This design was run with modified .lib files in place of the original ASAP7 PDK's. Gate delays, capacitances and power were changed (see the excerpt below), so these are not the results of the original ASAP7. The PDK's .lef, .gds and wire RC files are unchanged.

### config.mk
export PLATFORM = asap7
export DESIGN_NAME = power_seq_cfg
export DESIGN_NICKNAME = d
export VERILOG_FILES = /design/src/rtl/power_seq_cfg.sv
export SDC_FILE = /design/constraint.sdc
export NUM_CORES = 1
export LEC_CHECK = 0
export BUFFER_PORTS_ARGS = -buffer_cell BUFx2_ASAP7_75t_R
export CAP_MARGIN = 10
export CORE_MARGIN = 3
export CORE_UTILIZATION = 45
export CORNER = TC
export DETAILED_ROUTE_END_ITERATION = 10
export PLACE_DENSITY_LB_ADDON = 0.2
export SLEW_MARGIN = 10
export SYNTH_ARGS = -nofsm -noshare
export SYNTH_HDL_FRONTEND = slang
export SYNTH_SLANG_ARGS = --single-unit
export TC_NLDM_LIB_FILES = /design/modified/asap7sc7p5t_AO_RVT_TT_nldm_211120.lib /design/modified/asap7sc7p5t_INVBUF_RVT_TT_nldm_220122.lib /design/modified/asap7sc7p5t_OA_RVT_TT_nldm_211120.lib /design/modified/asap7sc7p5t_SIMPLE_RVT_TT_nldm_211120.lib /design/modified/asap7sc7p5t_SEQ_RVT_TT_nldm_220123.lib
### constraint.sdc
# times in ps, capacitances in fF
create_clock -name i_clk -period 360 [get_ports i_clk]
set_input_delay 36 -clock i_clk [delete_from_list [all_inputs] [get_ports i_clk]]
set_output_delay 36 -clock i_clk [all_outputs]
set_load 2 [all_outputs]
### src/rtl/power_seq_cfg.sv
// Power-up sequencer with a serial configuration port.
// A framed serial word (LSB first) sets per-channel gains. A frame with the
// exact bit count releases the VCO reset, then each channel reset in
// ascending order, then raises o_ready. A frame with any other bit count
// sets o_cfg_err and leaves every reset asserted.
//
// state      | meaning
// -----------+--------------------------------------------------------
// S_IDLE     | no sequence running, waiting for a frame
// S_SHIFT    | frame open, shifting serial bits into the shadow
// S_VCO_WAIT | frame accepted, counting down to the VCO reset release
// S_CH_REL   | releasing channel resets one at a time
// S_RDY_WAIT | all channels released, counting down to o_ready
// S_READY    | sequence complete, holding until reset or a new frame
module power_seq_cfg #(
  parameter int N_CH    = 2,
  parameter int GW      = 3,
  parameter int VCO_DLY = 2,
  parameter int CH_DLY  = 10,
  parameter int RDY_DLY = 10
) (
  input  logic               i_clk,
  input  logic               i_reset,
  input  logic               i_sclk,
  input  logic               i_sdin,
  input  logic               i_sen,
  output logic [N_CH*GW-1:0] o_gain,
  output logic [N_CH-1:0]    o_resetb,
  output logic               o_resetbvco,
  output logic               o_ready,
  output logic               o_cfg_err
);

  localparam int NB   = N_CH * GW;
  localparam int CNTW = $clog2(NB + 2);
  localparam int MAXD = (VCO_DLY > CH_DLY) ? ((VCO_DLY > RDY_DLY) ? VCO_DLY : RDY_DLY)
                                           : ((CH_DLY > RDY_DLY) ? CH_DLY : RDY_DLY);
  localparam int TW   = $clog2(MAXD + 1);
  localparam int CHW  = (N_CH > 1) ? $clog2(N_CH) : 1;

  localparam logic [CNTW-1:0] CNT_FULL = CNTW'(NB);
  localparam logic [CNTW-1:0] CNT_SAT  = CNTW'(NB + 1);
  localparam logic [CHW-1:0]  CH_LAST  = CHW'(N_CH - 1);

  typedef enum logic [2:0] {
    S_IDLE, S_SHIFT, S_VCO_WAIT, S_CH_REL, S_RDY_WAIT, S_READY
  } state_t;

  state_t            state_q, state_d;
  logic [2:0]        sclk_q;
  logic [1:0]        sdin_q;
  logic [2:0]        sen_q;
  logic [CNTW-1:0]   cnt_q, cnt_d;
  logic [NB-1:0]     shadow_q, shadow_d;
  logic [NB-1:0]     gain_q, gain_d;
  logic [N_CH-1:0]   resetb_q, resetb_d;
  logic              vco_q, vco_d;
  logic              ready_q, ready_d;
  logic              err_q, err_d;
  logic [TW-1:0]     tmr_q, tmr_d;
  logic [CHW-1:0]    ch_q, ch_d;

  // bit [1] of each chain is the synchronised signal, bit [2] its previous value
  logic sclk_rise, sen_s, sen_rise, sen_fall, sdin_s, tmr_zero, enter_shift;
  assign sclk_rise   = sclk_q[1] & ~sclk_q[2];
  assign sen_s       = sen_q[1];
  assign sen_rise    = sen_q[1] & ~sen_q[2];
  assign sen_fall    = ~sen_q[1] & sen_q[2];
  assign sdin_s      = sdin_q[1];
  assign tmr_zero    = (tmr_q == '0);
  assign enter_shift = (state_q != S_SHIFT) && (state_d == S_SHIFT);

  // State, synchronisers and datapath registers with synchronous reset
  always_ff @(posedge i_clk) begin
    if (i_reset) begin
      state_q  <= S_IDLE;
      sclk_q   <= '0;
      sdin_q   <= '0;
      sen_q    <= '0;
      cnt_q    <= '0;
      shadow_q <= '0;
      gain_q   <= '0;
      resetb_q <= '0;
      vco_q    <= 1'b0;
      ready_q  <= 1'b0;
      err_q    <= 1'b0;
      tmr_q    <= '0;
      ch_q     <= '0;
    end else begin
      state_q  <= state_d;
      sclk_q   <= {sclk_q[1:0], i_sclk};
      sdin_q   <= {sdin_q[0], i_sdin};
      sen_q    <= {sen_q[1:0], i_sen};
      cnt_q    <= cnt_d;
      shadow_q <= shadow_d;
      gain_q   <= gain_d;
      resetb_q <= resetb_d;
      vco_q    <= vco_d;
      ready_q  <= ready_d;
      err_q    <= err_d;
      tmr_q    <= tmr_d;
      ch_q     <= ch_d;
    end
  end

  // Next-state selection; a new frame pre-empts any running sequence
  always_comb begin
    state_d = state_q;
    unique case (state_q)
      S_IDLE:     if (sen_rise) state_d = S_SHIFT;
      S_SHIFT:    if (sen_fall) state_d = (cnt_q == CNT_FULL) ? S_VCO_WAIT : S_IDLE;
      S_VCO_WAIT: if (sen_rise) state_d = S_SHIFT;
                  else if (tmr_zero) state_d = S_CH_REL;
      S_CH_REL:   if (sen_rise) state_d = S_SHIFT;
                  else if (tmr_zero && (ch_q == CH_LAST)) state_d = S_RDY_WAIT;
      S_RDY_WAIT: if (sen_rise) state_d = S_SHIFT;
                  else if (tmr_zero) state_d = S_READY;
      S_READY:    if (sen_rise) state_d = S_SHIFT;
      default:    state_d = S_IDLE;
    endcase
  end

  // Shift, accept/reject, delay countdown and release outputs
  always_comb begin
    cnt_d    = cnt_q;
    shadow_d = shadow_q;
    gain_d   = gain_q;
    resetb_d = resetb_q;
    vco_d    = vco_q;
    ready_d  = ready_q;
    err_d    = err_q;
    tmr_d    = tmr_q;
    ch_d     = ch_q;
    if (enter_shift) begin
      // shadow is cleared so each bit can be OR-ed into its slot
      cnt_d    = '0;
      shadow_d = '0;
      err_d    = 1'b0;
      resetb_d = '0;
      vco_d    = 1'b0;
      ready_d  = 1'b0;
    end else begin
      unique case (state_q)
        S_SHIFT: begin
          if (sen_fall) begin
            if (cnt_q == CNT_FULL) begin
              gain_d = shadow_q;
              tmr_d  = TW'(VCO_DLY - 1);
            end else begin
              err_d = 1'b1;
            end
          end else if (sclk_rise && sen_s) begin
            if (cnt_q < CNT_FULL) shadow_d = shadow_q | (NB'(sdin_s) << cnt_q);
            if (cnt_q != CNT_SAT) cnt_d = cnt_q + CNTW'(1);
          end
        end
        S_VCO_WAIT: begin
          if (tmr_zero) begin
            vco_d = 1'b1;
            tmr_d = TW'(CH_DLY - 1);
            ch_d  = '0;
          end else begin
            tmr_d = tmr_q - TW'(1);
          end
        end
        S_CH_REL: begin
          if (tmr_zero) begin
            resetb_d = resetb_q | (N_CH'(1'b1) << ch_q);
            if (ch_q == CH_LAST) begin
              tmr_d = TW'(RDY_DLY - 1);
            end else begin
              ch_d  = ch_q + CHW'(1);
              tmr_d = TW'(CH_DLY - 1);
            end
          end else begin
            tmr_d = tmr_q - TW'(1);
          end
        end
        S_RDY_WAIT: begin
          if (tmr_zero) ready_d = 1'b1;
          else          tmr_d   = tmr_q - TW'(1);
        end
        default: ;
      endcase
    end
  end

  assign o_gain      = gain_q;
  assign o_resetb    = resetb_q;
  assign o_resetbvco = vco_q;
  assign o_ready     = ready_q;
  assign o_cfg_err   = err_q;

endmodule

### asap7_excerpts/config.mk
# From asap7/config.mk (excerpt)
# The design's config.mk overrides what is set with ?=.
export DONT_USE_CELLS          = *x1p*_ASAP7* *xp*_ASAP7*
export DONT_USE_CELLS          += SDF* ICG*
export IO_PLACER_H             ?= M4
export IO_PLACER_V             ?= M5
export PLACE_DENSITY ?= 0.60
export MIN_ROUTING_LAYER       ?= M2
export MIN_CLK_ROUTING_LAYER   ?= M4
export MAX_ROUTING_LAYER       ?= M7
### asap7_excerpts/tech.lef
# From asap7/lef/asap7_tech_1x_201209.lef (excerpt)
LAYER M1
  TYPE ROUTING ;
  DIRECTION VERTICAL ;
  PITCH 0.036 ;
  WIDTH 0.018 ;
END M1
LAYER M2
  TYPE ROUTING ;
  DIRECTION HORIZONTAL ;
  WIDTH 0.018 ;
  PITCH 0.045 0.036 ;
END M2
LAYER M3
  TYPE ROUTING ;
  DIRECTION VERTICAL ;
  PITCH 0.036 ;
  WIDTH 0.018 ;
END M3
LAYER M4
  TYPE ROUTING ;
  DIRECTION HORIZONTAL ;
  PITCH 0.048 ;
  WIDTH 0.024 ;
END M4
LAYER M5
  TYPE ROUTING ;
  DIRECTION VERTICAL ;
  PITCH 0.048 ;
  WIDTH 0.024 ;
END M5
LAYER M6
  TYPE ROUTING ;
  DIRECTION HORIZONTAL ;
  PITCH 0.064 ;
  WIDTH 0.032 ;
END M6
LAYER M7
  TYPE ROUTING ;
  DIRECTION VERTICAL ;
  PITCH 0.064 ;
  WIDTH 0.032 ;
  TYPE ROUTING ;
  DIRECTION VERTICAL ;
END M7
# From asap7/lef/asap7sc7p5t_28_R_1x_220121a.lef (excerpt)
SITE asap7sc7p5t
  CLASS CORE ;
  SIZE 0.054 BY 0.270 ;
END asap7sc7p5t
### asap7_excerpts/setRC.tcl
# From asap7/setRC.tcl (excerpt)
# kohm/um and fF/um, for estimates until the routed wires are extracted.
set_layer_rc -layer M2 -resistance 4.62311E-02 -capacitance 1.84542E-01
set_layer_rc -layer M3 -resistance 3.63251E-02 -capacitance 1.53955E-01
set_layer_rc -layer M4 -resistance 2.03083E-02 -capacitance 1.89434E-01
set_layer_rc -layer M5 -resistance 1.93005E-02 -capacitance 1.71593E-01
set_layer_rc -layer M6 -resistance 1.18619E-02 -capacitance 1.76146E-01
set_layer_rc -layer M7 -resistance 1.25311E-02 -capacitance 1.47030E-01
set_wire_rc -signal -resistance 3.23151E-02 -capacitance 1.73323E-01
set_wire_rc -clock -resistance 5.13971E-02 -capacitance 1.44549E-01
### asap7_excerpts/modified/cells.lib
/* modified .lib: these are not the original PDK's values */
/* An excerpt, not the whole library; the values are the modified ones that the flow read. Cells:
   for some kinds of gate, the type with the most instances after synthesis of run 1. Some cells of
   the worst setup path after synthesis of run 1 are included. Some of that path's arcs have their
   delay table, with only the index points near the path's slews and loads. Where several tables fit
   an arc's edges, the slowest sets its delay; tables that set no delay on this path are left out.
   The other tables are samples, cut to their first index points. Units and nominal conditions, the
   same in each file, are given once. Other cells, attributes and tables are omitted. */
/* /design/modified/asap7sc7p5t_AO_RVT_TT_nldm_211120.lib (modified) */
library (asap7sc7p5t_AO_RVT_TT_nldm_211120) {
  delay_model : table_lookup;
  capacitive_load_unit (1,ff);
  leakage_power_unit : "1pW";
  time_unit : "1ps";
  voltage_unit : "1V";
  nom_voltage : 0.7;
  lu_table_template (delay_template_7x7_x1) {
    variable_1 : input_net_transition;
    variable_2 : total_output_net_capacitance;
  }
  cell (AO21x1_ASAP7_75t_R) {
    area : 0.08748;
    leakage_power () {
      value : 155.306;
    }
    pin (Y) {
      direction : output;
      function : "(A1 * A2) + (B)";
    }
    pin (A1) {
      direction : input;
      capacitance : 0.494862;
    }
    pin (A2) {
      direction : input;
      capacitance : 0.507318;
    }
    pin (B) {
      direction : input;
      capacitance : 0.507956;
    }
  }
  cell (AOI21x1_ASAP7_75t_R) {
    area : 0.11664;
    pin (Y) {
      direction : output;
      function : "(!A1 * !B) + (!A2 * !B)";
      timing () {
        related_pin : "A1";
        timing_sense : negative_unate;
        timing_type : combinational;
        cell_rise (delay_template_7x7_x1) {
          index_1 ("10, 20, 40");
          index_2 ("0.36, 0.72");
          values ( \
            "10.9012, 12.6531", \
            "13.0551, 15.1641", \
            "16.1281, 18.7077" \
          );
        }
      }
    }
    pin (A1) {
      direction : input;
      capacitance : 0.990143;
    }
    pin (A2) {
      direction : input;
      capacitance : 0.857327;
    }
    pin (B) {
      direction : input;
      capacitance : 1.00959;
    }
  }
  cell (AOI221x1_ASAP7_75t_R) {
    area : 0.20412;
    pin (Y) {
      direction : output;
      function : "(!A1 * !B1 * !C) + (!A1 * !B2 * !C) + (!A2 * !B1 * !C) + (!A2 * !B2 * !C)";
      timing () {
        related_pin : "A1";
        timing_sense : negative_unate;
        timing_type : combinational;
        when : "(A2 * !B1 * !B2 * !C)";
        cell_fall (delay_template_7x7_x1) {
          index_1 ("20, 40, 80");
          index_2 ("2.88, 5.76");
          values ( \
            "38.1424, 57.1855", \
            "45.5307, 65.1884", \
            "60.1456, 80.6779" \
          );
        }
      }
      timing () {
        related_pin : "B1";
        timing_sense : negative_unate;
        timing_type : combinational;
        when : "(A1 * !A2 * B2 * !C)";
        cell_fall (delay_template_7x7_x1) {
          index_1 ("20, 40, 80");
          index_2 ("0.72, 1.44");
          values ( \
            "20.3502, 25.3021", \
            "26.5183, 32.566", \
            "34.9306, 43.0761" \
          );
        }
      }
    }
    pin (A1) {
      direction : input;
      capacitance : 0.785227;
    }
    pin (A2) {
      direction : input;
      capacitance : 0.743561;
    }
    pin (B1) {
      direction : input;
      capacitance : 0.784944;
    }
    pin (B2) {
      direction : input;
      capacitance : 0.748583;
    }
    pin (C) {
      direction : input;
      capacitance : 0.773636;
    }
  }
}
/* /design/modified/asap7sc7p5t_INVBUF_RVT_TT_nldm_220122.lib (modified) */
library (asap7sc7p5t_INVBUF_RVT_TT_nldm_211120) {
  lu_table_template (delay_template_7x7_x1) {
    variable_1 : input_net_transition;
    variable_2 : total_output_net_capacitance;
  }
  cell (BUFx2_ASAP7_75t_R) {
    area : 0.0729;
    leakage_power () {
      value : 188.268;
    }
    pin (Y) {
      direction : output;
      function : "A";
      timing () {
        related_pin : "A";
        timing_sense : positive_unate;
        timing_type : combinational;
        cell_rise (delay_template_7x7_x1) {
          index_1 ("5, 10");
          index_2 ("1.44, 2.88, 5.76");
          values ( \
            "17.9961, 21.5194, 27.8686", \
            "19.8851, 23.3345, 29.7999" \
          );
        }
      }
    }
    pin (A) {
      direction : input;
      capacitance : 0.507565;
    }
  }
  cell (INVx1_ASAP7_75t_R) {
    area : 0.04374;
    leakage_power () {
      value : 49.1124;
    }
    pin (Y) {
      direction : output;
      function : "!A";
      timing () {
        related_pin : "A";
        timing_sense : negative_unate;
        timing_type : combinational;
        cell_rise (delay_template_7x7_x1) {
          index_1 ("5, 10, 20");
          index_2 ("0.72, 1.44");
          values ( \
            "5.52572, 7.873", \
            "6.95949, 9.29272", \
            "9.27456, 12.2149" \
          );
        }
      }
    }
    pin (A) {
      direction : input;
      capacitance : 0.663323;
    }
  }
}
/* /design/modified/asap7sc7p5t_OA_RVT_TT_nldm_211120.lib (modified) */
library (asap7sc7p5t_OA_RVT_TT_nldm_211120) {
  lu_table_template (delay_template_7x7_x1) {
    variable_1 : input_net_transition;
    variable_2 : total_output_net_capacitance;
  }
  cell (OA211x2_ASAP7_75t_R) {
    area : 0.11664;
    leakage_power () {
      value : 289.956;
    }
    pin (Y) {
      direction : output;
      function : "(A1 * B * C) + (A2 * B * C)";
    }
    pin (A1) {
      direction : input;
      capacitance : 0.551544;
    }
    pin (A2) {
      direction : input;
      capacitance : 0.584106;
    }
    pin (B) {
      direction : input;
      capacitance : 0.445008;
    }
    pin (C) {
      direction : input;
      capacitance : 0.457033;
    }
  }
  cell (OAI22x1_ASAP7_75t_R) {
    area : 0.1458;
    pin (Y) {
      direction : output;
      function : "(!A1 * !A2) + (!B1 * !B2)";
      timing () {
        related_pin : "A1";
        timing_sense : negative_unate;
        timing_type : combinational;
        when : "(!A2 * B1 * !B2)";
        cell_rise (delay_template_7x7_x1) {
          index_1 ("20, 40");
          index_2 ("1.44, 2.88, 5.76");
          values ( \
            "11.2779, 15.1391, 22.7016", \
            "13.8659, 18.3666, 26.1183" \
          );
        }
      }
    }
    pin (A1) {
      direction : input;
      capacitance : 1.20941;
    }
    pin (A2) {
      direction : input;
      capacitance : 1.36527;
    }
    pin (B1) {
      direction : input;
      capacitance : 1.10599;
    }
    pin (B2) {
      direction : input;
      capacitance : 1.26762;
    }
  }
}
/* /design/modified/asap7sc7p5t_SIMPLE_RVT_TT_nldm_211120.lib (modified) */
library (asap7sc7p5t_SIMPLE_RVT_TT_nldm_211120) {
  lu_table_template (delay_template_7x7_x1) {
    variable_1 : input_net_transition;
    variable_2 : total_output_net_capacitance;
  }
  power_lut_template (power_template_7x7_x1) {
    variable_1 : input_transition_time;
    variable_2 : total_output_net_capacitance;
  }
  cell (AND2x2_ASAP7_75t_R) {
    area : 0.08748;
    leakage_power () {
      value : 257.632;
    }
    pin (Y) {
      direction : output;
      function : "(A * B)";
    }
    pin (A) {
      direction : input;
      capacitance : 0.512326;
    }
    pin (B) {
      direction : input;
      capacitance : 0.557901;
    }
  }
  cell (AND4x2_ASAP7_75t_R) {
    area : 0.11664;
    pin (Y) {
      direction : output;
      function : "(A * B * C * D)";
      timing () {
        related_pin : "C";
        timing_sense : positive_unate;
        timing_type : combinational;
        cell_rise (delay_template_7x7_x1) {
          index_1 ("40, 80");
          index_2 ("2.88, 5.76");
          values ( \
            "53.5152, 62.294", \
            "60.3698, 69.4311" \
          );
        }
      }
    }
    pin (A) {
      direction : input;
      capacitance : 0.629748;
    }
    pin (B) {
      direction : input;
      capacitance : 0.584224;
    }
    pin (C) {
      direction : input;
      capacitance : 0.581604;
    }
    pin (D) {
      direction : input;
      capacitance : 0.599765;
    }
  }
  cell (NAND2x1_ASAP7_75t_R) {
    area : 0.08748;
    leakage_power () {
      value : 88.4984;
    }
    pin (Y) {
      direction : output;
      function : "(!A) + (!B)";
      timing () {
        related_pin : "A";
        timing_sense : negative_unate;
        timing_type : combinational;
        cell_rise (delay_template_7x7_x1) {
          index_1 ("5, 10");
          index_2 ("0.72, 1.44");
          values ( \
            "10.6884, 13.7415", \
            "12.4553, 15.6086" \
          );
        }
      }
      internal_power () {
        related_pin : "B";
        rise_power (power_template_7x7_x1) {
          index_1 ("5, 10");
          index_2 ("0.72, 1.44, 2.88");
          values ( \
            "0.170628, 0.177415, 0.182912", \
            "0.163915, 0.169233, 0.175384" \
          );
        }
      }
    }
    pin (A) {
      direction : input;
      capacitance : 0.901067;
    }
    pin (B) {
      direction : input;
      capacitance : 0.901201;
    }
  }
  cell (NOR2x1_ASAP7_75t_R) {
    area : 0.08748;
    leakage_power () {
      value : 156.74;
    }
    pin (Y) {
      direction : output;
      function : "(!A * !B)";
      timing () {
        related_pin : "A";
        timing_sense : negative_unate;
        timing_type : combinational;
        cell_rise (delay_template_7x7_x1) {
          index_1 ("5, 10, 20");
          index_2 ("0.72, 1.44");
          values ( \
            "8.16661, 10.6354", \
            "9.48967, 11.9779", \
            "11.5903, 14.3591" \
          );
        }
      }
      internal_power () {
        related_pin : "B";
        rise_power (power_template_7x7_x1) {
          index_1 ("5, 10");
          index_2 ("0.72, 1.44, 2.88");
          values ( \
            "0.19615, 0.199994, 0.202756", \
            "0.189931, 0.195846, 0.197487" \
          );
        }
      }
    }
    pin (A) {
      direction : input;
      capacitance : 1.11151;
    }
    pin (B) {
      direction : input;
      capacitance : 1.12907;
    }
  }
  cell (OR3x1_ASAP7_75t_R) {
    area : 0.08748;
    leakage_power () {
      value : 141.265;
    }
    pin (Y) {
      direction : output;
      function : "(A) + (B) + (C)";
      timing () {
        related_pin : "A";
        timing_sense : positive_unate;
        timing_type : combinational;
        cell_rise (delay_template_7x7_x1) {
          index_1 ("5, 10");
          index_2 ("0.72, 1.44, 2.88");
          values ( \
            "10.6438, 13.092, 17.7446", \
            "11.9843, 14.4279, 19.0878" \
          );
        }
      }
    }
    pin (A) {
      direction : input;
      capacitance : 0.473207;
    }
    pin (B) {
      direction : input;
      capacitance : 0.44245;
    }
    pin (C) {
      direction : input;
      capacitance : 0.442678;
    }
  }
}
/* /design/modified/asap7sc7p5t_SEQ_RVT_TT_nldm_220123.lib (modified) */
library (asap7sc7p5t_SEQ_RVT_TT_nldm_220123) {
  lu_table_template (delay_template_7x7) {
    variable_1 : input_net_transition;
    variable_2 : total_output_net_capacitance;
  }
  power_lut_template (passive_power_template_7x1) {
    variable_1 : input_transition_time;
  }
  cell (DFFHQNx1_ASAP7_75t_R) {
    area : 0.2916;
    leakage_power () {
      value : 234.332;
    }
    pin (QN) {
      direction : output;
      function : "IQN";
      timing () {
        related_pin : "CLK";
        timing_sense : non_unate;
        timing_type : rising_edge;
        cell_rise (delay_template_7x7) {
          index_1 ("5, 10, 20");
          index_2 ("2.88, 5.76");
          values ( \
            "60.8888, 74.4625", \
            "62.6564, 76.2283", \
            "65.9803, 79.5534" \
          );
        }
      }
    }
    pin (CLK) {
      direction : input;
      capacitance : 0.408273;
      internal_power () {
        when : "(!D * !QN)";
        fall_power (passive_power_template_7x1) {
          index_1 ("5, 10, 20");
          values ( \
            "0.671389, 0.667374, 0.660472" \
          );
        }
      }
    }
    pin (D) {
      direction : input;
      capacitance : 0.480587;
    }
    ff (IQN,IQNN) {
      clocked_on : "CLK";
      next_state : "!D";
    }
  }
}
# results with the modified .lib
### Yosys cells after proc, flatten, opt, wreduce, memory -nomap -nowiden

Index checks and enable logic that the tools add are counted.

| storage, ports and cells | value |
|---|---|
| bits in registers | 36 |
| output and inout bits | 11 |
| logic and storage cells | 82 |
| input port bits | 5 |

| operators by class | value |
|---|---|
| muxes and demuxes | 19 |
| equality and inequality tests | 14 |
| bitwise operators | 11 |
| magnitude comparators | 1 |
| shifts and indexed selects | 2 |
| add/subtract/negate cells | 3 |
| reductions and logical operators | 19 |

Operators by type and width:

| operator | count |
|---|---|
| 3-bit two-way mux | 8 |
| 4-bit two-way mux | 4 |
| 4-bit AND reduction | 4 |
| 3-bit one-hot mux with 5 select lines | 1 |
| 4-bit one-hot mux with 3 select lines | 1 |
| 2-bit != test, second input constant | 5 |
| 3-bit equality test, second input constant | 3 |
| 3-bit by 1-bit equality test with 1-bit output, second input constant | 2 |
| 3-bit by 2-bit equality test with 1-bit output, second input constant | 2 |
| 1-bit inverter | 6 |
| 6-bit bitwise OR | 1 |
| 2-bit AND reduction | 3 |
| 2-bit OR reduction | 3 |
| 1-bit by 3-bit << shifter with 6-bit output | 1 |
| 5-bit AND reduction | 1 |
| 4-bit zero test | 1 |
| 4-bit by 1-bit subtractor with 4-bit output, second input constant | 1 |
| 3-bit by 1-bit adder with 3-bit output, second input constant | 1 |
| 1-bit AND | 3 |
| 1-bit logical AND | 3 |
| 3-bit zero test | 1 |
| 3-bit less-than comparator, second input constant | 1 |
| 1-bit two-way mux | 3 |
| 3-bit by 1-bit != test with 1-bit output, second input constant | 1 |
| other kinds (9) | 9 |

### Longest topological paths before layout

Gate-level depths: netlist of run 1.

| depth | value |
|---|---|
| depth in word-level cells | 9 |
| mapped depth | 8 |
| depth with buffers taken out | 6 |

### Worst setup path before layout of run 1

No wires, ideal clock.

| timing path | value |
|---|---|
| kind | reg2reg |
| start | register tmr_q[2] |
| end | register tmr_q[3] |
| clock period less this slack | 286.5 ps |
| arrival | 264.8 ps |
| path buffers | 0 |
| setup slack | 73.5 ps |
| library setup time | 21.6 ps |
| data required time | 338.4 ps |
| stages on the path, launching flop included | 7 |
| path through | DFFHQNx1 -> AND4x2 -> AOI221x1 -> OAI22x1 -> AOI221x1 -> AO21x1 -> AOI21x1 |

| between the ends | value |
|---|---|
| word-level cells in the longest chain between the ends | 9 |
| elaborated cells between the ends (all ways) | 18 |
| those cells by class | add/sub: 1; eq/ne: 2; mux: 10; bitwise: 1; reduce/logical: 4 |

Ends and longest elaborated chain:

| element | line | RTL |
|---|---|---|
| start: declaration | 60 | `logic [TW-1:0] tmr_q, tmr_d;` |
| start signal: assignment | 101 | `tmr_q <= tmr_d;` |
| 4-bit zero test | 70 | `assign tmr_zero = (tmr_q == '0);` |
| 1-bit logical AND | 115 | `else if (tmr_zero && (ch_q == CH_LAST)) state_d = S_RDY_WAIT;` |
| 3-bit two-way mux | 115 |  |
| 3-bit two-way mux | 114 | `S_CH_REL: if (sen_rise) state_d = S_SHIFT;` |
| 3-bit one-hot mux with 5 select lines | 109 | `unique case (state_q)` |
| 3-bit by 1-bit equality test with 1-bit output | 71 | `assign enter_shift = (state_q != S_SHIFT) && (state_d == S_SHIFT);` |
| 1-bit logical AND | 71 |  |
| 1-bit inverter (no source line) | n/a |  |
| 5-bit AND reduction (no source line) | n/a |  |

Several ways; a longest one is shown, not always the timed one. The select of a mux whose other input is x is not followed.
A chain may end at the register's enable or synchronous reset.

### Final worst setup path of run 1

| timing path | value |
|---|---|
| start | register state_q[1] |
| end | register tmr_q[3] |

| between the ends | value |
|---|---|
| word-level cells in the longest chain between the ends | 7 |
| elaborated cells between the ends (all ways) | 27 |
| those cells by class | eq/ne: 10; mux: 10; bitwise: 1; reduce/logical: 6 |

Ends and longest elaborated chain:

| element | line | RTL |
|---|---|---|
| start: declaration | 49 | `state_t state_q, state_d;` |
| start signal: assignment | 90 | `state_q <= state_d;` |
| 3-bit equality test (tied with other cells) | 109 |  |
| 2-bit OR reduction (no source line) (tied with other cells) | n/a |  |
| 3-bit one-hot mux with 5 select lines | 109 |  |
| 3-bit by 1-bit equality test with 1-bit output | 71 |  |
| 1-bit logical AND | 71 |  |
| 1-bit inverter (no source line) | n/a |  |
| 5-bit AND reduction (no source line) | n/a |  |

Several ways; a longest one is shown, not always the timed one.

### The excerpt's cells in the synthesized netlist of run 1

Cells by type:

| cell type | count | area of all instances (sq um) |
|---|---|---|
| DFFHQNx1 | 36 | 10.498 |
| INVx1 | 25 | 1.094 |
| NOR2x1 | 17 | 1.487 |
| NAND2x1 | 14 | 1.225 |
| AND2x2 | 11 | 0.962 |
| OA211x2 | 10 | 1.166 |
| AO21x1 | 10 | 0.875 |
| OR3x1 | 9 | 0.787 |
| AOI21x1 | 6 | 0.700 |
| AND4x2 | 3 | 0.350 |
| BUFx2 | 3 | 0.219 |
| AOI221x1 | 2 | 0.408 |
| OAI22x1 | 1 | 0.146 |
| types not in the excerpt (13) | 29 | 3.441 |
| all cells | 176 | 23.357 |

### Slew, load and delay along the worst setup path after synthesis of run 1

No wires, ideal clock.

| start of the path | value |
|---|---|
| kind | reg2reg |
| launch clock arrival | 0.0 ps |

Arc by arc:

| cell type | timing arc | edges | input transition (ps) | output load (fF) | arc delay (ps) |
|---|---|---|---|---|---|
| DFFHQNx1 | CLK to QN | rise to rise | 0.0 | 3.84 | 63.6 |
| AND4x2 | C to Y | rise to rise | 45.9 | 3.69 | 57.0 |
| AOI221x1 | B1 to Y | rise to fall | 31.3 | 1.21 | 27.6 |
| OAI22x1 | A1 to Y | fall to rise | 35.9 | 2.34 | 16.1 |
| AOI221x1 | A1 to Y | rise to fall | 22.3 | 4.11 | 47.2 |
| AO21x1 | A2 to Y | fall to fall | 74.1 | 0.99 | 40.6 |
| AOI21x1 | A1 to Y | fall to rise | 15.4 | 0.48 | 12.7 |

| at the end point | value |
|---|---|
| arrival | 264.8 ps |
| data required time | 338.4 ps |
| setup slack | 73.5 ps |

# results with the modified .lib
==> summary.md, run 1 <==
| Metric | Value |
|---|---|
| WP data required | between 300 and 400 ps |
| CTS root buffer | BUFx2 |
| First-pass DRT Iterations | 2 |
| Setup TNS | 0 ps |
| WP data arrival | 350 ps |
| Crit path time final | 312 ps |
| Number of max-cap violations | 0 |
| HP Class | input port to flop |
| Die X | 13.2 µm |
| Final nets | 198 |
| RSZ-0062 raised after global routing | no |
| Clk Latency, worst-skew pair | 53 ps |
| Clk buf depth | 2 |
| DIE HEIGHT | 13.2 µm |
| Setup slack after layout | between 40 and 50 ps |
| WL final | 380 µm |
| Average wire per standard cell | between 1.5 and 2 µm |
| Iteration-0 DRC Markers | 44 |
| Dpl cell area | 25.0 µm² |
| Endpoints failing hold | 0 |
| Port Buffers | 15 |
| Via count | ~1500 |
| Worst-case vdd ir drop | ~2100 µV |
| Ratio of cells with drive above 1 in the final layout | 0.320 |
| Register area share after synthesis | 0.449 |
| Antenna Cells | 0 |
| Num ports | 16 |
| YS warnings | 1 |
| Remaining Overflow, GRT | 0 |
| Fmax achieved | 3210 MHz |
| Status | finished clean |
| Worst slack, placed | 53.5 ps |
| Synth Cell Area | 23.4 µm² |
| Cts bufs inserted | 5 |
| Post-CTS Setup Inserts | 0 |
| Effective utilization at floorplan | 0.485 |
| Row count | 25 |
| Clock Skew | around 4.5 ps |
| Slew HR | 0.658 |
| Sink Count | 36 |
| Die area | 174 µm² |
| First-pass GRT wire length | 636 µm |
| Largest net degree at the start of global routing | 16 |
| Most common cell after layout, fill and taps aside | DFFHQNx1 |
| Crit start category | flop |
| CTS H-tree lvls | 2 |
| Vias in the first global route | roughly 1300 |
| Power density cells | 9160 nW/µm² |
| Tcrit/Tclk final | 0.867 |
| DP HPWL | roughly 300 µm |
| Crit Path Max Fanout | 9 |
| Final design instance area without fill | 26.0 µm² |
| RD Place Congestion | 0.506 |
| Slew @ Worst Pin | between 100 and 150 ps |
| Post-synth net total | around 180 |
| Final ANT Viol Nets | 0 |
| Pins Over Slew Limit | 0 |
| CP Class | flop to flop |
| Clock-pin slew on the worst setup and hold paths | 32 ps |
| Core area | 48.1 µm² |
| All-Layer GR Usage | 0.0277 |
| Synth cell types | 26 |
| Most frequent cells in the layout | DFFHQNx1 (36), INVx1 (25), BUFx2 (23) |
| Setup-failing EPs final | 0 |
| DRC Markers | 0 |
| CP endpoint kind | flop |
| Static Leak | 0.0321 µW |
| CTS tree | built |
| Seq cells post-synth | 36 |
| Synth Instances | about 180 |
| Pwr Total | about 240 µW |
| Syn-to-layout area delta | 11.3% |
| Vias/cell | 6.11 |
| Mean Syn Cell Area | 0.133 µm² |
==> cell families (layout without fill, tap and decap cells) <==
family          Yosys count  after routing  share of synthesized area
compound gates           43             43                      0.212
buf+inv                  33             51                     0.0861
simple gates             64             64                      0.253
flops                    36             36                      0.449
==> final cells by class <==
type                    count  area [µm²]
fillers                   248        22.1
multi-input cells         107        10.8
flip-flops and latches     36        10.5
well taps                  50        1.46
repair buffers             18        1.31
inverters                  25        1.09
clock buffers               7       0.714
clock inverters             1      0.0729
==> metrics by stage <==
stage / util / instances / hold WS [ps]
after global placement: 0.519 / 233 / 48.9
final: 0.540 / 244 / 5.75
after floorplan: - / 176 / 44.1
after CTS: 0.540 / 244 / 5.08
after global routing: 0.540 / 244 / 3.24
after detailed placement: 0.519 / 233 / 48.7
==> registers in the layout, summed over array words and instances (netlist names) <==
register,cells
state_q,3
ch_q,1
sdin_q,2
o_resetb,2
tmr_q,4
sclk_q,3
sen_q,3
cnt_q,3
shadow_q,6
o_gain,6
o_cfg_err,1
o_ready,1
o_resetbvco,1
==> path summary, 6_finish.rpt <==
path / startpoint / end / slack, ps / cells past startpoint
max: state_q[1] / tmr_q[3] / 48 / 6
min reg2reg: sen_q[0] / sen_q[1] / 48 / 1
max reg2reg: state_q[1] / tmr_q[3] / 48 / 6
min: i_reset / sclk_q[1] / 6 / 2
==> per-layer routing <==
metal | vias up | GRT usage | share of wire | wire, µm
M3 | 77 | 0.0491 | 0.45 | 170
M1 | 621 | - | - | -
M6 | 0 | 0 | 0 | 0
M4 | 17 | 0.0188 | 0.12 | 46
M5 | 0 | 0.00887 | 0.021 | 8
M7 | - | 0 | 0 | 0
M2 | 776 | 0.0589 | 0.41 | 154
==> Yosys cell counts <==
master / count / area share
AND3x4: 1 / 0.0087
OA31x2: 1 / 0.0094
NAND2x1: 14 / 0.052
BUFx12f: 1 / 0.011
OA21x2: 9 / 0.039
BUFx6f: 1 / 0.0062
AND3x1: 5 / 0.019
AND2x2: 11 / 0.041
BUFx4f: 1 / 0.0050
AO21x1: 10 / 0.037
AO221x1: 1 / 0.0062
OA211x2: 10 / 0.050
AND4x2: 3 / 0.015
AOI221x1: 2 / 0.017
AO32x1: 2 / 0.010
AOI21x1: 6 / 0.030
OR3x1: 9 / 0.034
OAI22x1: 1 / 0.0062
AO22x1: 1 / 0.0056
DFFHQNx1: 36 / 0.45
BUFx3: 2 / 0.0075
BUFx2: 3 / 0.0094
AND2x4: 1 / 0.0062
NOR2x1: 17 / 0.064
INVx1: 25 / 0.047
OR4x1: 3 / 0.013
==> worst max-delay path: stages (launching register included) <==
cell and delay (ps):
DFFHQNx1 87, AND2x4 44, AO32x1 41, OAI22x1 15, AOI221x1 53, AO21x1 43
AOI21x1 13
==> where the power goes <==
| part | leakage, µW | internal, µW | switching (µW) |
|---|---|---|---|
| logic | 0.0228 | 8.10 | 9.13 |
| clock network | 0.00120 | 44.3 | 34.7 |
| registers | 0.00809 | 140 | 1.98 |
| total | 0.0321 | 192 | 45.8 |
==> timing repair <==
action,in CTS,in global routing
gates resized for setup,0,0
hold buffers,3,0
endpoints found under the hold margin,3,0
Power figures use the tool's default switching activity.
==> run 2: changes to the inputs <==
--- a/config.mk
+++ b/config.mk
@@ -7,6 +7,7 @@
 export LEC_CHECK = 0
 export BUFFER_PORTS_ARGS = -buffer_cell BUFx2_ASAP7_75t_R
 export CAP_MARGIN = 10
+export CORE_ASPECT_RATIO = 0.6
 export CORE_MARGIN = 3
 export CORE_UTILIZATION = 45
 export CORNER = TC
# results with the modified .lib
==> summary.md, run 2 (synthesis gave the netlist of run 1 again) <==
| Metric | Value |
|---|---|
| Status | finished clean |
| Sw Pwr | 44.9 µW |
| Tcrit/Tclk final | 0.867 |
| Clk Latency, worst-skew pair | 53 ps |
| Num ports | 16 |
| Post-CTS sizing | 0 |
| Internal Power | 171 µW |
| Combinational group share of total power | 0.080 |
| Vias/cell | 6.37 |
| Remaining Overflow, GRT | 0 |
| Endpoints failing hold | 0 |
| WL final | ~400 µm |
| DR top layer | M5 |
| Pins Over Slew Limit | 0 |
| First-pass DRT Iterations | 2 |
| HP Class | input port to flop |
| Crit Path Max Fanout | 9 |
| Final ANT Viol Nets | 0 |
| Clock Skew | approximately 3.9 ps |
| CP endpoint kind | flop |
| CTS root buffer | BUFx2 |
| RSZ-0062 raised after global routing | no |
| WP data arrival | 350 ps |
| Cts bufs inserted | 5 |
| All-Layer GR Usage | 0.0280 |
| CTS tree | built |
| Core area | 47.4 µm² |
| First-pass GRT wire length | between 600 and 700 µm |
| Port Buffers | 15 |
| CP Class | flop to flop |
| Most frequent cells in the layout | DFFHQNx1 (36), INVx1 (25), BUFx2 (24) |
| Crit start category | flop |
| Most common cell after layout, fill and taps aside | DFFHQNx1 |
| Setup-failing EPs final | 0 |
| Clock power frac | 0.263 |
| Fmax achieved | around 3200 MHz |
| WP data required | 398 ps |
| R2R setup slack | around 48 ps |
| Effective utilization at floorplan | 0.493 |
| Power density cells | about 8500 nW/µm² |
| Die area | ~180 µm² |
| M3 wire length | 166 µm |
| DIE HEIGHT | about 12 µm |
| Vias in the first global route | roughly 1300 |
| Filler instances | ~260 |
| M2 Wirelength | 177 µm |
| Dpl cell area | between 20 and 25 µm² |
| RD Place Congestion | about 0.53 |
| Antenna Cells | 0 |
| Average wire per standard cell | 1.72 µm |
| Largest net degree at the start of global routing | 16 |
| Slew @ Worst Pin | 111 ps |
| Clk buf depth | 2 |
| Clock-pin slew on the worst setup and hold paths | 30 ps |
| Die X | 15.3 µm |
| DP HPWL | roughly 310 µm |
| Sink Count | 36 |
| Worst slack, placed | 54.0 ps |
| CTS H-tree lvls | 2 |
| Row count | 19 |
| Final design instance area without fill | 25.4 µm² |
| DRC Markers | 0 |
| Iteration-0 DRC Markers | 26 |
| Crit path time final | approximately 310 ps |
| Syn-to-layout area delta | 8.55% |
| Static Leak | 0.0315 µW |
| M4 WL | 47 µm |
| Via count | ~1500 |
| Setup slack after layout | 47.7 ps |
| Number of max-cap violations | 0 |
| Worst-case vdd ir drop | a little over 2000 µV |
| Ratio of cells with drive above 1 in the final layout | 0.316 |
| Final nets | 198 |
| Sw Ratio | 0.208 |
| Setup TNS | 0 ps |
| Slew HR | 0.653 |
| Reg power frac | 0.657 |
==> run 2: path summary, 6_finish.rpt <==
check	startpoint	to	cells past startpoint
setup / recovery	state_q[1]	tmr_q[3]	6
setup reg to reg	state_q[1]	tmr_q[3]	6
hold / removal	i_reset	sdin_q[1]	2
hold reg to reg	sclk_q[0]	sclk_q[1]	1
==> run 2: critical path: stages, from the launching register on <==
cell and delay, ps:
DFFHQNx1 86, AND2x4 44, AO32x1 41, OAI22x1 15
AOI221x1 52, AO21x1 44, AOI21x1 14
==> run 2: stage by stage <==
step	utilization	instances	total power [µW]	hold slack (ps)
after floorplan	-	176	163	44.1
after global placement	0.520	221	164	48.4
after detailed placement	0.520	221	165	48.9
after CTS	0.532	229	216	0.233
after global routing	0.535	231	221	3.86
final	0.535	231	216	6.15
==> run 2: power groups by stage <==
stage,Sequential [µW],Clock [µW],Combinational (µW)
6_report,142,56.8,17.3
5_1_grt,142,61.5,18.1
4_1_cts,142,57.8,16.8
3_5_place_dp,148,0,16.6
3_3_place_gp,148,0,16.5
2_1_floorplan,147,0,15.4
==> run 2: layout make-up <==
| cell class | instances | area [µm²] | area share |
|---|---|---|---|
| sequential | 36 | 10.5 | 0.414 |
| inverter | 25 | 1.09 | 0.0431 |
| clock buffer | 6 | 0.437 | 0.0173 |
| multi-input combinational | 107 | 10.8 | 0.428 |
| timing repair buffer | 18 | 1.31 | 0.0518 |
| tap | 38 | 1.11 | 0.0437 |
| clock inverter | 1 | 0.0583 | 0.00230 |
==> run 2: metal layers <==
metal / vias to the layer above / track usage
M1: 620 / -
M2: 761 / 0.0659
M3: 78 / 0.0467
M4: 13 / 0.0183
M5: 0 / 0.00676
M6: 0 / 0
M7: - / 0
==> run 2: what timing repair did <==
action,in CTS,in global routing
hold buffers,1,2
setup buffers,0,0
endpoints found under the hold margin,1,2
